This run uses the ASAP7 PDK with modified .lib files. The gates' delay, capacitance and power values were changed, so the results differ from those of the original ASAP7. The other PDK files (.lef, .gds, wire RC) are unchanged.

File: config.mk
export PLATFORM = asap7
export DESIGN_NAME = fifo_wr_arbiter
export DESIGN_NICKNAME = d
export VERILOG_FILES = /design/src/rtl/fifo_wr_arbiter.sv
export SDC_FILE = /design/constraint.sdc
export NUM_CORES = 1
export LEC_CHECK = 0
export ABC_CLOCK_PERIOD_IN_PS = 420
export BC_NLDM_LIB_FILES = /design/modified/asap7sc7p5t_AO_RVT_FF_nldm_211120.lib /design/modified/asap7sc7p5t_INVBUF_RVT_FF_nldm_220122.lib /design/modified/asap7sc7p5t_OA_RVT_FF_nldm_211120.lib /design/modified/asap7sc7p5t_SIMPLE_RVT_FF_nldm_211120.lib /design/modified/asap7sc7p5t_SEQ_RVT_FF_nldm_220123.lib
export BUFFER_PORTS_ARGS = -buffer_cell BUFx2_ASAP7_75t_R
export CORE_ASPECT_RATIO = 0.6
export CORE_MARGIN = 1.2
export CORE_UTILIZATION = 23
export CORNER = BC
export CTS_BUF_LIST = BUFx16f_ASAP7_75t_R
export CTS_CLUSTER_SIZE = 14
export DETAILED_ROUTE_END_ITERATION = 12
export PLACE_DENSITY = 0.51
export SKIP_CTS_REPAIR_TIMING = 1
export SLEW_MARGIN = 10
export SYNTH_ARGS = -nofsm -noshare
export SYNTH_HDL_FRONTEND = slang
export SYNTH_SLANG_ARGS = --single-unit
File: constraint.sdc
# times in ps, capacitances in fF
create_clock -name wrclk -period 420 [get_ports wrclk]
set_input_delay 63 -clock wrclk [delete_from_list [all_inputs] [get_ports wrclk]]
set_output_delay 63 -clock wrclk [all_outputs]
set_load 0.5 [all_outputs]
File: src/rtl/fifo_wr_arbiter.sv
// Round-robin, burst-bounded arbiter sharing one FIFO write port among NUM_REQ
// valid/ready producers. All state lives in the write clock domain.

module fifo_wr_arb_lane #(
    parameter int DW = 8
) (
    input  logic          gnt_i,
    input  logic          valid_i,
    input  logic [DW-1:0] data_i,
    input  logic          fifo_full_i,
    output logic          ready_o,
    output logic          wr_o,
    output logic [DW-1:0] data_o
);
    assign ready_o = gnt_i & ~fifo_full_i;
    assign wr_o    = ready_o & valid_i;
    // Zero when not granted so the top can OR the lanes together as a mux.
    assign data_o  = gnt_i ? data_i : '0;
endmodule

module fifo_wr_arbiter #(
    parameter int NUM_REQ    = 4,
    parameter int DATA_WIDTH = 8,
    parameter int MAX_BURST  = 4
) (
    input  logic                          wrclk,
    input  logic                          wrst_n,
    input  logic [NUM_REQ-1:0]            req_valid,
    input  logic [NUM_REQ*DATA_WIDTH-1:0] req_data,
    output logic [NUM_REQ-1:0]            req_ready,
    input  logic                          fifo_full,
    output logic                          wr_en,
    output logic [DATA_WIDTH-1:0]         data_in,
    output logic [NUM_REQ-1:0]            gnt_onehot,
    output logic                          busy,
    output logic [15:0]                   stall_cnt
);
    localparam int IDX_W = $clog2(NUM_REQ);
    localparam int BW    = $clog2(MAX_BURST + 1);
    localparam logic [BW-1:0]    LAST_BEAT = BW'(MAX_BURST - 1);
    localparam logic [IDX_W-1:0] LAST_IDX  = IDX_W'(NUM_REQ - 1);

    typedef enum logic {IDLE, BURST} state_t;

    state_t               state_q;
    logic [IDX_W-1:0]     gnt_idx_q;
    logic [IDX_W-1:0]     last_gnt_q;
    logic [NUM_REQ-1:0]   gnt_onehot_q;
    logic                 busy_q;
    logic [BW-1:0]        beat_cnt_q;
    logic [15:0]          stall_cnt_q;

    logic [NUM_REQ-1:0][DATA_WIDTH-1:0] req_data_a;
    logic [NUM_REQ-1:0][DATA_WIDTH-1:0] lane_data;
    logic [NUM_REQ-1:0]                 lane_wr;
    logic [DATA_WIDTH-1:0]              data_mux;
    logic                               gnt_valid;
    logic                               rr_hit;
    logic [IDX_W-1:0]                   rr_sel;

    assign req_data_a = req_data;

    genvar g;
    generate
        for (g = 0; g < NUM_REQ; g++) begin : g_lane
            fifo_wr_arb_lane #(.DW(DATA_WIDTH)) u_lane (
                .gnt_i       (gnt_onehot_q[g]),
                .valid_i     (req_valid[g]),
                .data_i      (req_data_a[g]),
                .fifo_full_i (fifo_full),
                .ready_o     (req_ready[g]),
                .wr_o        (lane_wr[g]),
                .data_o      (lane_data[g])
            );
        end
    endgenerate

    always_comb begin
        data_mux = '0;
        for (int i = 0; i < NUM_REQ; i++) data_mux |= lane_data[i];
    end

    assign wr_en      = |lane_wr;
    assign data_in    = data_mux;
    assign gnt_valid  = |(gnt_onehot_q & req_valid);
    assign gnt_onehot = gnt_onehot_q;
    assign busy       = busy_q;
    assign stall_cnt  = stall_cnt_q;

    // Search starts just past the last owner so every requester gets a turn.
    always_comb begin
        logic [IDX_W-1:0] cand;
        rr_hit = 1'b0;
        rr_sel = '0;
        cand   = '0;
        for (int k = 1; k <= NUM_REQ; k++) begin
            cand = IDX_W'((int'(last_gnt_q) + k) % NUM_REQ);
            if (!rr_hit && req_valid[cand]) begin
                rr_hit = 1'b1;
                rr_sel = cand;
            end
        end
    end

    always_ff @(posedge wrclk or negedge wrst_n) begin
        if (!wrst_n) begin
            state_q      <= IDLE;
            gnt_idx_q    <= '0;
            last_gnt_q   <= LAST_IDX;
            gnt_onehot_q <= '0;
            busy_q       <= 1'b0;
            beat_cnt_q   <= '0;
            stall_cnt_q  <= '0;
        end else begin
            case (state_q)
                IDLE: begin
                    if (rr_hit) begin
                        state_q      <= BURST;
                        gnt_idx_q    <= rr_sel;
                        gnt_onehot_q <= NUM_REQ'(1) << rr_sel;
                        busy_q       <= 1'b1;
                        beat_cnt_q   <= '0;
                    end
                end
                BURST: begin
                    if (!gnt_valid || (wr_en && beat_cnt_q == LAST_BEAT)) begin
                        state_q      <= IDLE;
                        last_gnt_q   <= gnt_idx_q;
                        gnt_onehot_q <= '0;
                        busy_q       <= 1'b0;
                        beat_cnt_q   <= '0;
                    end else if (wr_en) begin
                        beat_cnt_q <= beat_cnt_q + 1'b1;
                    end else if (stall_cnt_q != 16'hFFFF) begin
                        // Granted beat is valid but the FIFO is full.
                        stall_cnt_q <= stall_cnt_q + 16'd1;
                    end
                end
                default: state_q <= IDLE;
            endcase
        end
    end

    a_no_overflow: assert property (@(posedge wrclk) disable iff (!wrst_n) !(wr_en && fifo_full));
    a_onehot:      assert property (@(posedge wrclk) disable iff (!wrst_n) $onehot0(gnt_onehot_q));
endmodule

File: asap7_excerpts/config.mk
# Some lines of asap7/config.mk
# The design's config.mk overrides what is set with ?=.
export DONT_USE_CELLS          = *x1p*_ASAP7* *xp*_ASAP7*
export DONT_USE_CELLS          += SDF* ICG*
export IO_PLACER_H             ?= M4
export IO_PLACER_V             ?= M5
export PLACE_DENSITY ?= 0.60
export MIN_ROUTING_LAYER       ?= M2
export MIN_CLK_ROUTING_LAYER   ?= M4
export MAX_ROUTING_LAYER       ?= M7
File: asap7_excerpts/tech.lef
# Some lines of asap7/lef/asap7_tech_1x_201209.lef
LAYER M1
  TYPE ROUTING ;
  DIRECTION VERTICAL ;
  PITCH 0.036 ;
  WIDTH 0.018 ;
END M1
LAYER M2
  TYPE ROUTING ;
  DIRECTION HORIZONTAL ;
  WIDTH 0.018 ;
  PITCH 0.045 0.036 ;
END M2
LAYER M3
  TYPE ROUTING ;
  DIRECTION VERTICAL ;
  PITCH 0.036 ;
  WIDTH 0.018 ;
END M3
LAYER M4
  TYPE ROUTING ;
  DIRECTION HORIZONTAL ;
  PITCH 0.048 ;
  WIDTH 0.024 ;
END M4
LAYER M5
  TYPE ROUTING ;
  DIRECTION VERTICAL ;
  PITCH 0.048 ;
  WIDTH 0.024 ;
END M5
LAYER M6
  TYPE ROUTING ;
  DIRECTION HORIZONTAL ;
  PITCH 0.064 ;
  WIDTH 0.032 ;
END M6
LAYER M7
  TYPE ROUTING ;
  DIRECTION VERTICAL ;
  PITCH 0.064 ;
  WIDTH 0.032 ;
  TYPE ROUTING ;
  DIRECTION VERTICAL ;
END M7
# Some lines of asap7/lef/asap7sc7p5t_28_R_1x_220121a.lef
SITE asap7sc7p5t
  CLASS CORE ;
  SIZE 0.054 BY 0.270 ;
END asap7sc7p5t
File: asap7_excerpts/setRC.tcl
# Some lines of asap7/setRC.tcl
# Resistance in kohm and capacitance in fF, per um of wire. Final timing uses extracted values instead.
set_layer_rc -layer M2 -resistance 4.62311E-02 -capacitance 1.84542E-01
set_layer_rc -layer M3 -resistance 3.63251E-02 -capacitance 1.53955E-01
set_layer_rc -layer M4 -resistance 2.03083E-02 -capacitance 1.89434E-01
set_layer_rc -layer M5 -resistance 1.93005E-02 -capacitance 1.71593E-01
set_layer_rc -layer M6 -resistance 1.18619E-02 -capacitance 1.76146E-01
set_layer_rc -layer M7 -resistance 1.25311E-02 -capacitance 1.47030E-01
set_wire_rc -signal -resistance 3.23151E-02 -capacitance 1.73323E-01
set_wire_rc -clock -resistance 5.13971E-02 -capacitance 1.44549E-01
File: asap7_excerpts/modified/cells.lib
/* modified .lib (not the original values) */
/* An excerpt, not the whole library; the values are the modified ones that the flow read. Cells:
   for some kinds of gate, the type with the most instances after synthesis of the first run. Some
   cells of the worst setup path after synthesis of the first run are included. Some of that path's
   arcs have their delay table, with only the index points near the path's slews and loads. Where
   several tables fit an arc's edges, the slowest sets its delay; tables that set no delay on this
   path are left out. Further tables are examples, with their first few index points only. Units and
   nominal conditions, the same in each file, are given once. Other cells, attributes and tables are
   omitted. */
/* /design/modified/asap7sc7p5t_AO_RVT_FF_nldm_211120.lib (modified) */
library (asap7sc7p5t_AO_RVT_FF_nldm_211120) {
  delay_model : table_lookup;
  capacitive_load_unit (1,ff);
  leakage_power_unit : "1pW";
  time_unit : "1ps";
  voltage_unit : "1V";
  nom_voltage : 0.77;
  lu_table_template (delay_template_7x7_x1) {
    variable_1 : input_net_transition;
    variable_2 : total_output_net_capacitance;
  }
  power_lut_template (power_template_7x7_x1) {
    variable_1 : input_transition_time;
    variable_2 : total_output_net_capacitance;
  }
  cell (AO221x1_ASAP7_75t_R) {
    area : 0.1458;
    leakage_power () {
      value : 68.318;
    }
    pin (Y) {
      direction : output;
      function : "(A1 * A2) + (B1 * B2) + (C)";
      max_capacitance : 46.08;
      timing () {
        related_pin : "A1";
        timing_sense : positive_unate;
        timing_type : combinational;
        cell_rise (delay_template_7x7_x1) {
          index_1 ("5, 10");
          index_2 ("0.72, 1.44, 2.88");
          values ( \
            "13.3299, 15.0406, 17.9803", \
            "14.2262, 15.9391, 18.8875" \
          );
        }
      }
      internal_power () {
        related_pin : "C";
        when : "(!A1 * !A2 * !B1 * !B2)";
        rise_power (power_template_7x7_x1) {
          index_1 ("5, 10");
          index_2 ("0.72, 1.44, 2.88");
          values ( \
            "0.116441, 0.121105, 0.126287", \
            "0.113025, 0.117471, 0.121549" \
          );
        }
      }
    }
    pin (A1) {
      direction : input;
      capacitance : 0.665985;
    }
    pin (A2) {
      direction : input;
      capacitance : 0.622569;
    }
    pin (B1) {
      direction : input;
      capacitance : 0.724452;
    }
    pin (B2) {
      direction : input;
      capacitance : 0.682734;
    }
    pin (C) {
      direction : input;
      capacitance : 0.678703;
    }
  }
}
/* /design/modified/asap7sc7p5t_INVBUF_RVT_FF_nldm_220122.lib (modified) */
library (asap7sc7p5t_INVBUF_RVT_FF_nldm_211120) {
  lu_table_template (delay_template_7x7_x1) {
    variable_1 : input_net_transition;
    variable_2 : total_output_net_capacitance;
  }
  cell (BUFx2_ASAP7_75t_R) {
    area : 0.0729;
    leakage_power () {
      value : 63.4944;
    }
    pin (Y) {
      direction : output;
      function : "A";
      max_capacitance : 92.16;
    }
    pin (A) {
      direction : input;
      capacitance : 0.634746;
    }
  }
  cell (BUFx6f_ASAP7_75t_R) {
    area : 0.1458;
    pin (Y) {
      direction : output;
      function : "A";
      max_capacitance : 184.32;
      timing () {
        related_pin : "A";
        timing_sense : positive_unate;
        timing_type : combinational;
        cell_fall (delay_template_7x7_x1) {
          index_1 ("10, 20, 40");
          index_2 ("5.76, 11.52");
          values ( \
            "15.2838, 18.0999", \
            "18.4464, 21.2109", \
            "23.0418, 25.9345" \
          );
        }
      }
    }
    pin (A) {
      direction : input;
      capacitance : 1.46648;
    }
  }
  cell (INVx1_ASAP7_75t_R) {
    area : 0.04374;
    leakage_power () {
      value : 27.0714;
    }
    pin (Y) {
      direction : output;
      function : "!A";
      max_capacitance : 46.08;
      timing () {
        related_pin : "A";
        timing_sense : negative_unate;
        timing_type : combinational;
        cell_rise (delay_template_7x7_x1) {
          index_1 ("5, 10, 20");
          index_2 ("0.72, 1.44");
          values ( \
            "5.45694, 7.53187", \
            "7.00985, 9.29875", \
            "9.20752, 12.2479" \
          );
        }
      }
    }
    pin (A) {
      direction : input;
      capacitance : 0.943528;
    }
  }
}
/* /design/modified/asap7sc7p5t_OA_RVT_FF_nldm_211120.lib (modified) */
library (asap7sc7p5t_OA_RVT_FF_nldm_211120) {
  lu_table_template (delay_template_7x7_x1) {
    variable_1 : input_net_transition;
    variable_2 : total_output_net_capacitance;
  }
  cell (OA21x2_ASAP7_75t_R) {
    area : 0.10206;
    leakage_power () {
      value : 87.6108;
    }
    pin (Y) {
      direction : output;
      function : "(A1 * B) + (A2 * B)";
      max_capacitance : 92.16;
      timing () {
        related_pin : "A1";
        timing_sense : positive_unate;
        timing_type : combinational;
        cell_rise (delay_template_7x7_x1) {
          index_1 ("5, 10");
          index_2 ("1.44, 2.88, 5.76");
          values ( \
            "13.5709, 15.7666, 19.5278", \
            "14.839, 17.0352, 20.7934" \
          );
        }
      }
    }
    pin (A1) {
      direction : input;
      capacitance : 0.649275;
    }
    pin (A2) {
      direction : input;
      capacitance : 0.680915;
    }
    pin (B) {
      direction : input;
      capacitance : 0.668137;
    }
  }
}
/* /design/modified/asap7sc7p5t_SIMPLE_RVT_FF_nldm_211120.lib (modified) */
library (asap7sc7p5t_SIMPLE_RVT_FF_nldm_250407) {
  lu_table_template (delay_template_7x7) {
    variable_1 : input_net_transition;
    variable_2 : total_output_net_capacitance;
  }
  power_lut_template (power_template_7x7) {
    variable_1 : input_transition_time;
    variable_2 : total_output_net_capacitance;
  }
  cell (AND2x2_ASAP7_75t_R) {
    area : 0.08748;
    cell_leakage_power : 50.2642;
    leakage_power () {
      value : 50.2642;
    }
    pin (Y) {
      direction : output;
      function : "(A * B)";
      max_capacitance : 92.16;
      timing () {
        related_pin : "A";
        timing_sense : positive_unate;
        timing_type : combinational;
        cell_rise (delay_template_7x7) {
          index_1 ("5, 10, 20");
          index_2 ("1.44, 2.88, 5.76");
          values ( \
            "11.1414, 13.0492, 16.3401", \
            "11.8851, 13.791, 17.0776", \
            "13.2123, 15.1283, 18.4246" \
          );
        }
      }
    }
    pin (A) {
      direction : input;
      capacitance : 0.62208;
    }
    pin (B) {
      direction : input;
      capacitance : 0.634712;
    }
  }
  cell (NAND2x1_ASAP7_75t_R) {
    area : 0.08748;
    cell_leakage_power : 71.5623;
    leakage_power () {
      value : 71.5623;
    }
    pin (Y) {
      direction : output;
      function : "(!A) + (!B)";
      max_capacitance : 46.08;
      timing () {
        related_pin : "A";
        timing_sense : negative_unate;
        timing_type : combinational;
        cell_rise (delay_template_7x7) {
          index_1 ("5, 10, 20");
          index_2 ("0.72, 1.44, 2.88");
          values ( \
            "5.81621, 7.3179, 10.237", \
            "7.04549, 8.55615, 11.4951", \
            "9.22072, 11.0182, 14.073" \
          );
        }
      }
    }
    pin (A) {
      direction : input;
      capacitance : 1.08977;
    }
    pin (B) {
      direction : input;
      capacitance : 1.09136;
    }
  }
  cell (NOR2x1_ASAP7_75t_R) {
    area : 0.08748;
    cell_leakage_power : 47.7078;
    leakage_power () {
      value : 47.7078;
    }
    pin (Y) {
      direction : output;
      function : "(!A * !B)";
      max_capacitance : 46.08;
    }
    pin (A) {
      direction : input;
      capacitance : 1.34001;
    }
    pin (B) {
      direction : input;
      capacitance : 1.35815;
    }
  }
  cell (NOR2x2_ASAP7_75t_R) {
    area : 0.1458;
    pin (Y) {
      direction : output;
      function : "(!A * !B)";
      max_capacitance : 92.16;
      timing () {
        related_pin : "A";
        timing_sense : negative_unate;
        timing_type : combinational;
        cell_rise (delay_template_7x7) {
          index_1 ("5, 10, 20");
          index_2 ("2.88, 5.76");
          values ( \
            "6.39327, 9.14172", \
            "7.31956, 10.0847", \
            "8.73817, 11.8069" \
          );
        }
      }
    }
    pin (A) {
      direction : input;
      capacitance : 2.59322;
    }
    pin (B) {
      direction : input;
      capacitance : 2.73869;
    }
  }
  cell (OR3x1_ASAP7_75t_R) {
    area : 0.08748;
    cell_leakage_power : 59.7015;
    leakage_power () {
      value : 59.7015;
    }
    pin (Y) {
      direction : output;
      function : "(A) + (B) + (C)";
      max_capacitance : 46.08;
      timing () {
        related_pin : "B";
        timing_sense : positive_unate;
        timing_type : combinational;
        cell_fall (delay_template_7x7) {
          index_1 ("20, 40, 80");
          index_2 ("0.72, 1.44, 2.88");
          values ( \
            "21.1263, 23.5287, 27.5351", \
            "24.4282, 26.9097, 31.0474", \
            "29.5602, 32.163, 36.3888" \
          );
        }
      }
    }
    pin (A) {
      direction : input;
      capacitance : 0.797508;
    }
    pin (B) {
      direction : input;
      capacitance : 0.748088;
    }
    pin (C) {
      direction : input;
      capacitance : 0.788447;
    }
  }
  cell (TIEHIx1_ASAP7_75t_R) {
    area : 0.04374;
    cell_leakage_power : 0.657283;
    leakage_power () {
      value : 0.657283;
    }
    pin (H) {
      direction : output;
      function : "1";
    }
  }
  cell (XNOR2x1_ASAP7_75t_R) {
    area : 0.17496;
    cell_leakage_power : 69.309;
    leakage_power () {
      value : 69.309;
    }
    pin (Y) {
      direction : output;
      function : "(A * B) + (!A * !B)";
      max_capacitance : 46.08;
      timing () {
        related_pin : "B";
        timing_sense : positive_unate;
        timing_type : combinational;
        when : "A";
        cell_rise (delay_template_7x7) {
          index_1 ("5, 10");
          index_2 ("0.72, 1.44, 2.88");
          values ( \
            "12.1739, 13.403, 15.4896", \
            "12.9604, 14.1857, 16.2756" \
          );
        }
      }
      internal_power () {
        related_pin : "B";
        rise_power (power_template_7x7) {
          index_1 ("5, 10");
          index_2 ("0.72, 1.44");
          values ( \
            "0.960302, 0.964383", \
            "0.948376, 0.954061" \
          );
        }
      }
    }
    pin (A) {
      direction : input;
      capacitance : 2.08471;
    }
    pin (B) {
      direction : input;
      capacitance : 2.10706;
    }
  }
}
/* /design/modified/asap7sc7p5t_SEQ_RVT_FF_nldm_220123.lib (modified) */
library (asap7sc7p5t_SEQ_RVT_FF_nldm_220123) {
  lu_table_template (delay_template_7x7) {
    variable_1 : input_net_transition;
    variable_2 : total_output_net_capacitance;
  }
  power_lut_template (passive_power_template_7x1) {
    variable_1 : input_transition_time;
  }
  cell (DFFASRHQNx1_ASAP7_75t_R) {
    area : 0.37908;
    leakage_power () {
      value : 116.309;
    }
    pin (QN) {
      direction : output;
      function : "IQN";
      max_capacitance : 46.08;
      timing () {
        related_pin : "CLK";
        timing_sense : non_unate;
        timing_type : rising_edge;
        cell_fall (delay_template_7x7) {
          index_1 ("5, 10");
          index_2 ("1.44, 2.88");
          values ( \
            "43.2715, 50.0296", \
            "44.9164, 51.6751" \
          );
        }
      }
    }
    pin (CLK) {
      direction : input;
      capacitance : 0.623908;
      internal_power () {
        when : "(!D * !RESETN * !SETN * !QN)";
        rise_power (passive_power_template_7x1) {
          index_1 ("5, 10, 20");
          values ( \
            "0.32112, 0.316474, 0.311973" \
          );
        }
      }
    }
    pin (D) {
      direction : input;
      capacitance : 0.773052;
    }
    pin (RESETN) {
      direction : input;
      capacitance : 0.995607;
    }
    pin (SETN) {
      direction : input;
      capacitance : 1.44393;
    }
    ff (IQN,IQNN) {
      clear : "!SETN";
      clocked_on : "CLK";
      next_state : "!D";
      preset : "!RESETN";
    }
  }
}
(results with the modified .lib)
# Cells and area after synthesis of the first run, for the excerpt's cell types

Cells by type:

| library cell                  | number | total area (um2) |
|---|---|---|
| DFFASRHQNx1                   | 29     | 10.993 |
| INVx1                         | 27     | 1.181 |
| AO221x1                       | 11     | 1.604 |
| NOR2x1                        | 11     | 0.962 |
| XNOR2x1                       | 10     | 1.750 |
| BUFx2                         | 10     | 0.729 |
| OA21x2                        | 8      | 0.816 |
| OR3x1                         | 8      | 0.700 |
| AND2x2                        | 5      | 0.437 |
| BUFx6f                        | 4      | 0.583 |
| NAND2x1                       | 3      | 0.262 |
| NOR2x2                        | 1      | 0.146 |
| TIEHIx1                       | 1      | 0.044 |
| types not in the excerpt (17) | 60     | 6.853 |
| total                         | 188    | 27.060 |

# Worst setup path after synthesis of the first run, arc by arc

Ideal clock, no wire load.

Kind: register to register
Launch clock arrival: 0.0 ps

Arcs:

| library cell | timing arc | edge in and out | input transition (ps) | output load (fF) | arc delay (ps) | arrival at the output (ps) |
|---|---|---|---|---|---|---|
| DFFASRHQNx1  | CLK to QN  | rise to fall    | 0.0                   | 1.46             | 41.7           | 41.7 |
| BUFx6f       | A to Y     | fall to fall    | 20.5                  | 6.03             | 18.7           | 60.4 |
| OR5x1        | E to Y     | fall to fall    | 9.1                   | 3.73             | 40.4           | 100.9 |
| OR3x1        | B to Y     | fall to fall    | 25.2                  | 1.46             | 24.5           | 125.3 |
| BUFx6f       | A to Y     | fall to fall    | 11.7                  | 8.51             | 17.2           | 142.5 |
| NOR2x2       | A to Y     | fall to rise    | 10.9                  | 4.06             | 8.6            | 151.1 |
| BUFx6f       | A to Y     | rise to rise    | 12.5                  | 7.96             | 16.5           | 167.6 |
| OR4x2        | C to Y     | rise to rise    | 11.6                  | 2.09             | 14.7           | 182.3 |
| XNOR2x1      | B to Y     | rise to rise    | 9.1                   | 0.77             | 12.9           | 195.2 |

Data arrival time: 195.2 ps
Required time: 403.8 ps
Slack: 208.6 ps

(results with the modified .lib)
==> results of run 1 <==
==> power groups by stage <==
stage               logic (W)  registers (W)  clock network, W
floorplan            0.000191       0.000145                 0
global placement     0.000244       0.000151                 0
detailed placement   0.000244       0.000151                 0
CTS                  0.000245       0.000150          0.000184
global route         0.000255       0.000152          0.000188
finish               0.000242       0.000150          0.000183
==> layer usage <==
metal / GRT usage (%) / routed length, um
M2: 10.8 / 286
M3: 6.89 / 257
M4: 2.10 / 50
M5: 1.62 / 55
M6: 0 / 0
M7: 0 / 0
==> cell type report <==
type | instances | area [um2]
Tie cell | 29 | 1.27
Timing Repair Buffer | 72 | 5.25
Clock buffer | 5 | 1.60
Tap cell | 60 | 1.75
Sequential cell | 29 | 11.0
Clock inverter | 3 | 0.160
Multi-Input combinational cell | 113 | 13.3
Fill cell | 553 | 77.1
Inverter | 31 | 1.41
==> state kept, by name (all words and copies together), names as in the netlist <==
name,flops
beat_cnt_q,3
busy,1
last_gnt_q,2
gnt_idx_q,2
gnt_onehot,4
state_q,1
stall_cnt,16
==> through the flow <==
stage | util (%) | total power [W] | hold slack [ps]
floorplan | - | 0.000336 | 35.4
global placement | 30.1 | 0.000395 | 41.1
detailed placement | 30.1 | 0.000395 | 41.3
CTS | 31.7 | 0.000579 | 41.6
global route | 31.7 | 0.000595 | 42.2
finish | 31.7 | 0.000575 | 41.4
==> worst max path at each step <==
stage,start,to,slack (ps),cells past startpoint
after floorplan,stall_cnt[0],stall_cnt[10],209,8
after global placement,stall_cnt[0],stall_cnt[7],190,5
after detailed placement,stall_cnt[0],stall_cnt[3],188,5
after CTS,stall_cnt[0],stall_cnt[7],184,5
after global routing,stall_cnt[0],stall_cnt[7],177,5
final,stall_cnt[0],stall_cnt[7],182,5
==> logic make-up after synthesis <==
group                     after synthesis
and+or+nand+nor                        54
AOI/OAI and AO/OA                      46
xor gates and xnor gates               13
buffers and inverters                  45
DFF                                    29
other                                   1
==> placed cells by master, fill, tap and decap left out, drive strengths merged <==
cell type,netlist,final
AO221,11,11
AND5,1,1
AO22,10,10
OR5,4,4
OR4,10,10
NOR2,12,12
OAI22,4,4
BUF,14,77
AND3,2,2
INV,31,34
OAI21,3,3
TIEHI,1,29
OR3,11,11
AND2,5,5
AO21,3,3
AOI21,4,4
AOI221,1,1
OA21,8,8
AND4,1,1
DFFASRHQN,29,29
OA211,2,2
NAND2,3,3
OR2,5,5
XNOR2,13,13
==> run_results.csv, run 1 <==
group,metric,value,unit
sta,clock_skew,1.98,ps
sta,finalCriticalPeriod,238,ps
clock_tree,clock_sinks,29,
die,dieArea,177,um2
global_routing,grtUsageTotal,4.34,%
placement,place_ws,188,ps
synth,yosysSeqAreaShare,40.6,%
placement,dp_hpwl,513,um
sta,worst_pin_slew,122,ps
global_routing,grt-ovfl-total,0,
route,post_drt_wl_per_cell,1.90,um
clock_tree,clk_latency,33,ps
critical_path,cpMostUsedCell,"OR5x1",
route,post-route-drc-count,0,
synth,synth_flop_cell,"DFFASRHQNx1",
sta,report.final.slew_viol_count,0,
placement,portBuffers,72,
critical_path,r2r-start,"stall_cnt[0]",
power,power.share.clock,31.8,%
power,peakVddDrop,3.61,mV
critical_path,path_delay_family,"simple AND/OR/NAND/NOR gates",
placement,place_inst,334,
synth,synth_cell_types,30,
synth,yosys_warnings,1,
sta,final_hold_viol_count,0,
clock_tree,clock-root-buffer,"BUFx16f",
sta,rsz0062_at_grt,"false",
final_layout,area_delta_synth_final,32.1,%
final_layout,instances_no_fill,342,
power,p_leak,12.8,nW
job,max_cap_violations,0,
critical_path,crit_path_max_fanout,14,
worst_hold_path,worstHoldStart,"gnt_idx_q[0]",
critical_path,crit_path_top_delay_cell,"DFFASRHQNx1",
route,firstDrtPassIters,4,
outcome,status,"complete, no violations",
final_layout,drive_gt1_share,41.1,%
synth,synth_comb_area_leader,"compound AO/OA/AOI/OAI gates",
synth,synth_area,27.1,um2
worst_hold_path,hold_class,"register to register",
sta,fin_ws,182,ps
global_routing,grt_pass1_wl,976,um
die,core-area,113,um2
synth,synth.most_common_cell,"DFFASRHQNx1",
critical_path,crit-reg2reg-capture,"stall_cnt[7]",
critical_path,max_stage_delay,64,ps
synth,synth.top_cell.area_share,40.6,%
final_layout,stdcell_area,35.7,um2
critical_path,worstSetupStartpointType,"register",
synth,syn_area_per_cell,0.144,um2
synth,yosys.area_share.simple,19.3,%
synth,synthXorXnorAreaFrac,8.24,%
critical_path,path_cells,"OR5x1 -> OR3x1 -> NOR2x2 -> OR5x1 -> XNOR2x2",
placement,dpl_cell_area,34.0,um2
synth,yosys.area.top_type,"DFFASRHQNx1",
synth,synth_seq_cells,29,
synth,synth_compound_area_share,21.6,%
route,viasPerCell,6.30,
power,internal_power,0.000362,W
die,dieWidth,16.4,um
route,dr_total_vias,2154,
sta,max_slew_margin,61.8,%
sta,fmax,4200,MHz
synth,synthAdderAreaFrac,0,%
clock_tree,h-tree-depth,2,
synth,synth_area_leaders,"DFFASRHQNx1 41%, XNOR2x1 6.5%, AO221x1 5.9%",
critical_path,worstPathArrival,255,ps
worst_hold_path,min_to,"last_gnt_q[0]",
critical_path,required,437,ps
critical_path,crit_buf_inv,0,
die,pin_count,73,
route,wl,650,um
final_layout,antenna_cells,0,
route,drtIter0Drc,69,
critical_path,end_kind,"register",
critical_path,crit_type,"register to register",
sta,finalCritPeriodShare,56.7,%
sta,setup_viol,0,
power,p_seq_share,26.2,%
power,switching_power,0.000212,W
synth,synthCells,188,
clock_tree,clkTransAtPathRegs,8,ps
clock_tree,numCtsBuffers,5,
critical_path,reg2reg_depth,5,
synth,synthArstFlopShare,100,%
die,num_rows,30,
clock_tree,cts_tree,"built",
synth,ys_top_cells_by_count,"29 x DFFASRHQNx1, 27 x INVx1, 11 x AO221x1, 11 x NOR2x1",
sta,final.setup.tns,0,ps
die,die_h,10.8,um
global_routing,grt_start_max_net_pins,30,
worst_hold_path,hold_depth,1,
final_layout,fin_nets,320,
global_routing,grt_pass1_vias,1999,
placement,gp_congestion,0.522,
power,switching_share,36.9,%
power,combPwrFrac,42.1,%
critical_path,rrSetupSlack,182,ps
route,ant_nets,0,
power,powerDensity,16100,nW/um2
die,start_util,24.0,%
clock_tree,cts_buffer_depth,2,
Note: power is estimated with default switching activity, not from simulation.
==> inputs of run 2 (changes only) <==
Settings changed: ABC_AREA from default to 1, ABC_CLOCK_PERIOD_IN_PS 420 to 200.
Clock period 420 ps to 200 ps, I/O delays scaled along.
(results with the modified .lib)
==> run_results.csv, run 2 <==
group,metric,value,unit
critical_path,crit_buf_inv,3,
power,p_leak,20.2,nW
synth,synth_cell_types,30,
route,drtIter0Drc,61,
synth,synthArstFlopShare,100,%
route,dr_total_vias,2586,
sta,worst_pin_slew,86.4,ps
clock_tree,clock-root-buffer,"BUFx16f",
final_layout,fin_nets,414,
die,core-area,152,um2
critical_path,required,170,ps
final_layout,largest_reg_flops,16,
job,max_cap_violations,0,
final_layout,instances_no_fill,446,
synth,synthAdderAreaFrac,0,%
synth,synth_comb_area_leader,"simple AND/OR/NAND/NOR gates",
critical_path,worstPathArrival,163,ps
sta,fmax,5180,MHz
route,post_drt_wl_per_cell,1.75,um
power,combPwrFrac,56.4,%
critical_path,path_delay_family,"buffers and inverters",
critical_path,worstSetupStartpointType,"register",
synth,ys_top_cells_by_count,"53 x NAND2x1, 29 x DFFASRHQNx1, 25 x INVx1, 25 x NAND2x2, 24 x NOR2x1",
power,power.share.clock,25.3,%
synth,synth_seq_cells,29,
global_routing,grt_pass1_vias,2548,
critical_path,max_stage_delay,48,ps
placement,gp_congestion,0.518,
die,pin_count,73,
synth,synth.top_cell.area_share,30.7,%
global_routing,grt_pass1_wl,1270,um
die,dieWidth,18.5,um
sta,setup_viol,0,
critical_path,crit_path_max_fanout,10,
route,m2Wirelength,377,um
power,peakVddDrop,8.14,mV
global_routing,grt-ovfl-total,0,
synth,yosys_warnings,1,
sta,fin_ws,7.00,ps
placement,place_inst,436,
synth,yosys.area_share.simple,37.1,%
global_routing,busiest_layer,"M2",
die,die_h,12.1,um
placement,portBuffers,72,
sta,finalCritPeriodShare,96.5,%
final_layout,n_fill_cell,717,
sta,rsz0062_at_grt,"false",
synth,synth_flop_cell,"DFFASRHQNx1",
synth,synth_compound_area_share,15.9,%
route,dr_wl_m3,319,um
critical_path,end_kind,"output port",
critical_path,crit_type,"register to output port",
clock_tree,clock_sinks,29,
sta,report.final.slew_viol_count,0,
global_routing,use_m4,1.22,%
route,wl,781,um
final_layout,layout_commonest_cell,"BUFx2",
placement,place_ws,11.1,ps
power,p_seq_share,18.3,%
placement,dp_hpwl,643,um
sta,clock_skew,2.03,ps
clock_tree,cts_buffer_depth,2,
synth,synthCells,269,
clock_tree,clkTransAtPathRegs,8,ps
die,num_rows,35,
synth,synth.most_common_cell,"NAND2x1",
worst_hold_path,hold_class,"primary input to asynchronous set/reset pin",
final_layout,drive_gt1_share,41.5,%
synth,yosys.area.top_type,"DFFASRHQNx1",
clock_tree,h-tree-depth,2,
sta,finalCriticalPeriod,193,ps
power,powerDensity,33200,nW/um2
power,switching_power,0.000688,W
synth,synth_area_leaders,"DFFASRHQNx1 31%, NAND2x1 13%, NAND2x2 10%",
synth,synthXorXnorAreaFrac,6.73,%
power,internal_power,0.000837,W
clock_tree,cts_tree,"built",
synth,yosysSeqAreaShare,30.7,%
route,firstDrtPassIters,3,
global_routing,grt_start_max_net_pins,21,
final_layout,final_cell_mix,"72 x BUFx2, 53 x NAND2x1, 29 x DFFASRHQNx1, 29 x TIEHIx1, 27 x INVx1",
global_routing,m2_usage,11.1,%
die,start_util,23.6,%
route,ant_nets,0,
power,p_total,0.00153,W
critical_path,path_cells,"INVx1 -> BUFx3 -> AO22x1 -> AO221x1 -> BUFx2",
sta,final_hold_viol_count,0,
global_routing,m3_usage,7.47,%
clock_tree,clk_latency,33,ps
sta,max_slew_margin,73.0,%
die,dieArea,223,um2
global_routing,grtUsageTotal,4.40,%
sta,final.setup.tns,0,ps
route,wl_m4,41,um
route,viasPerCell,5.80,
final_layout,antenna_cells,0,
power,switching_share,45.1,%
final_layout,area_delta_synth_final,28.3,%
synth,synth_area,35.8,um2
clock_tree,numCtsBuffers,5,
outcome,status,"complete, no violations",
route,post-route-drc-count,0,
synth,syn_area_per_cell,0.133,um2
critical_path,crit_path_top_delay_cell,"DFFASRHQNx1",
## run 2: cell count changes after synthesis, moves of 8 or more
cell     previous run  this run
XOR2x2              0        14
NAND2x2             0        25
NAND2x1             3        53
XNOR2x1            10         0
NOR2x1             11        24
AO21x1              3        11
## run 2: power by group through the flow
stage	clock, W	combinational, W	sequential, W
6_report	0.000386	0.000860	0.000279
5_1_grt	0.000399	0.000908	0.000282
4_1_cts	0.000391	0.000859	0.000281
3_5_place_dp	0	0.000857	0.000283
3_3_place_gp	0	0.000856	0.000283
2_1_floorplan	0	0.000706	0.000286
## run 2: cell type report
cell class / instances / area, um2 / share of cell area, %
clock buffer: 5 / 1.60 / 3.50
clock inverter: 3 / 0.160 / 0.350
inverter: 36 / 1.78 / 3.88
multi-input combinational: 187 / 21.4 / 46.6
sequential: 29 / 11.0 / 24.0
tap: 70 / 2.04 / 4.45
tie: 29 / 1.27 / 2.77
timing repair buffer: 87 / 6.65 / 14.5
## run 2: cell families (layout without fill, tap and decap cells)
logic type | after synthesis | count (layout)
and+or+nand+nor | 124 | 124
xor gates and xnor gates | 15 | 15
DFF | 29 | 29
buffers and inverters | 52 | 131
other | 1 | 29
AOI/OAI and AO/OA | 48 | 48
## run 2: through the flow
step | hold slack [ps] | util, % | cell area [um2]
after floorplan | 2.40 | - | 37.0
after global placement | 41.4 | 29.0 | 43.9
after detailed placement | 41.4 | 29.0 | 43.9
after CTS | 8.19 | 30.1 | 45.7
after global routing | 7.73 | 30.3 | 45.9
final | 6.42 | 30.3 | 45.9
## run 2: final timing paths
check,startpoint,end,slack (ps),cells past startpoint
worst max-delay path,gnt_onehot[0],data_in[6],7,5
worst min-delay path,wrst_n,stall_cnt[6],6,1
worst max register to register,last_gnt_q[0],gnt_onehot[1],11,9
worst min register to register,beat_cnt_q[1],beat_cnt_q[1],42,1
max in group asynchronous,wrst_n,stall_cnt[10],132,2
min in group wrclk,fifo_full,beat_cnt_q[0],28,4
## run 2: metal layers
metal | vias up | part of all wire (%)
M1 | 1024 | -
M2 | 1405 | 48
M3 | 114 | 41
M4 | 43 | 5.2
M5 | 0 | 5.5
M6 | 0 | 0
M7 | - | 0
==> inputs of run 3 (changes only) <==
==> constraint.sdc (replaced) <==
# times in ps, capacitances in fF
create_clock -name wrclk -period 200 [get_ports wrclk]
set_input_delay 10 -clock wrclk [delete_from_list [all_inputs] [get_ports wrclk]]
set_output_delay 10 -clock wrclk [all_outputs]
set_load 0.5 [all_outputs]
(results with the modified .lib)
==> run_results.csv, run 3 (synthesis gave the netlist of run 2 again) <==
group,metric,value,unit
route,wl,765,um
route,topRoutingLayerUsed,"M5",
clock_tree,clkTransAtPathRegs,8,ps
sta,fin_ws,9.71,ps
critical_path,rrSetupSlack,10,ps
die,dieArea,223,um2
sta,clock_skew,2.06,ps
final_layout,largest_reg_flops,16,
clock_tree,clk_latency,32,ps
critical_path,worstSetupStartpointType,"register",
critical_path,reg2reg_depth,9,
placement,portBuffers,72,
critical_path,max_stage_delay,53,ps
placement,gp_congestion,0.517,
power,switching_power,0.000677,W
sta,report.final.slew_viol_count,0,
clock_tree,numCtsBuffers,5,
critical_path,path_cells,"BUFx6f -> NAND2x1 -> OAI21x1 -> NOR2x1 -> AO21x1 -> NAND2x1 -> INVx2 -> NAND2x1 -> OAI21x1",
clock_tree,cts_tree,"built",
sta,final_hold_viol_count,1,
sta,fmax,5260,MHz
die,pin_count,73,
power,p_total,0.00151,W
global_routing,grt-ovfl-total,0,
route,dr_total_vias,2501,
critical_path,crit_path_max_fanout,11,
clock_tree,cts_buffer_depth,2,
critical_path,path_delay_family,"flip-flops",
sta,rsz0062_at_grt,"false",
route,post_drt_wl_per_cell,1.72,um
route,firstDrtPassIters,4,
sta,finalCriticalPeriod,190,ps
sta,max_slew_margin,74.7,%
critical_path,crit_buf_inv,2,
power,p_seq_share,18.5,%
placement,place_ws,14.7,ps
final_layout,n_fill_cell,709,
die,die_h,12.1,um
critical_path,worstPathArrival,207,ps
route,ant_nets,0,
worst_hold_path,hold_class,"primary input to asynchronous set/reset pin",
final_layout,final_cell_mix,"74 x BUFx2, 53 x NAND2x1, 29 x DFFASRHQNx1, 29 x TIEHIx1, 27 x INVx1",
job,max_cap_violations,0,
sta,holdWs,-0.536,ps
placement,dp_hpwl,628,um
outcome,status,"finished, violations left",
route,dr_wl_m3,311,um
global_routing,grtUsageTotal,4.29,%
die,dieWidth,18.5,um
route,m2Wirelength,356,um
power,combPwrFrac,56.6,%
sta,finalCritPeriodShare,95.1,%
critical_path,end_kind,"register",
power,p_leak,20.1,nW
critical_path,crit-reg2reg-capture,"gnt_onehot[1]",
critical_path,cpMostUsedCell,"NAND2x1",
clock_tree,h-tree-depth,2,
power,switching_share,44.9,%
global_routing,grt_start_max_net_pins,21,
die,num_rows,35,
route,post-route-drc-count,0,
final_layout,post-route-util,30.2,%
sta,worst_pin_slew,81.0,ps
route,viasPerCell,5.63,
die,core-area,152,um2
sta,final.setup.tns,0,ps
sta,setup_viol,0,
die,start_util,23.6,%
critical_path,crit_path_top_delay_cell,"DFFASRHQNx1",
critical_path,crit_type,"register to register",
route,wl_m4,61,um
power,power.share.clock,24.9,%
power,powerDensity,33000,nW/um2
outcome,violations,"hold timing",
route,drtIter0Drc,66,
clock_tree,clock-root-buffer,"BUFx16f",
final_layout,layout_commonest_cell,"BUFx2",
final_layout,antenna_cells,0,
final_layout,area_delta_synth_final,27.8,%
final_layout,fin_nets,413,
power,peakVddDrop,6.65,mV
final_layout,drive_gt1_share,41.2,%
clock_tree,clock_sinks,29,
global_routing,grt_pass1_vias,2454,
power,internal_power,0.000831,W
critical_path,r2r-start,"last_gnt_q[0]",
critical_path,required,216,ps
global_routing,grt_pass1_wl,1230,um
[run 3: how the worst max path moves through the flow]
stage | startpoint | endpoint | cells after the start | slack (ps)
4_1_cts | last_gnt_q[0] | gnt_onehot[1] | 9 | 13
3_3_place_gp | last_gnt_q[0] | gnt_onehot[1] | 9 | 15
6_report | last_gnt_q[0] | gnt_onehot[1] | 9 | 10
3_5_place_dp | last_gnt_q[0] | gnt_onehot[1] | 9 | 15
5_1_grt | last_gnt_q[0] | gnt_onehot[1] | 9 | 4
2_1_floorplan | last_gnt_q[0] | gnt_onehot[2] | 10 | 22
[run 3: metal layers]
metal | GRT usage, % | vias up
M3 | 7.05 | 108
M5 | 1.65 | 0
M4 | 1.60 | 44
M7 | 0 | -
M1 | - | 1021
M2 | 10.8 | 1328
M6 | 0 | 0
[run 3: power groups by stage]
| stage | registers, W | logic [W] | clock network [W] |
|---|---|---|---|
| floorplan | 0.000286 | 0.000706 | 0 |
| global route | 0.000283 | 0.000901 | 0.000390 |
| finish | 0.000280 | 0.000853 | 0.000375 |
| global placement | 0.000283 | 0.000862 | 0 |
| detailed placement | 0.000283 | 0.000861 | 0 |
| CTS | 0.000280 | 0.000863 | 0.000380 |
[run 3: area by class of cell]
type                       count  area, um2  share of cell area (%)
clock buffer                   5       1.60                    3.51
clock inverter                 2     0.0875                   0.191
inverter                      36       1.78                    3.89
multi-input combinational    187       21.4                    46.8
sequential                    29       11.0                    24.1
tap                           70       2.04                    4.47
tie                           29       1.27                    2.78
timing repair buffer          86       6.56                    14.4
[run 3: stage by stage]
step,cell area [um2],std cells
final,45.7,444
after global routing,45.7,444
after CTS,45.6,442
after detailed placement,43.9,435
after global placement,43.9,435
after floorplan,37.0,297
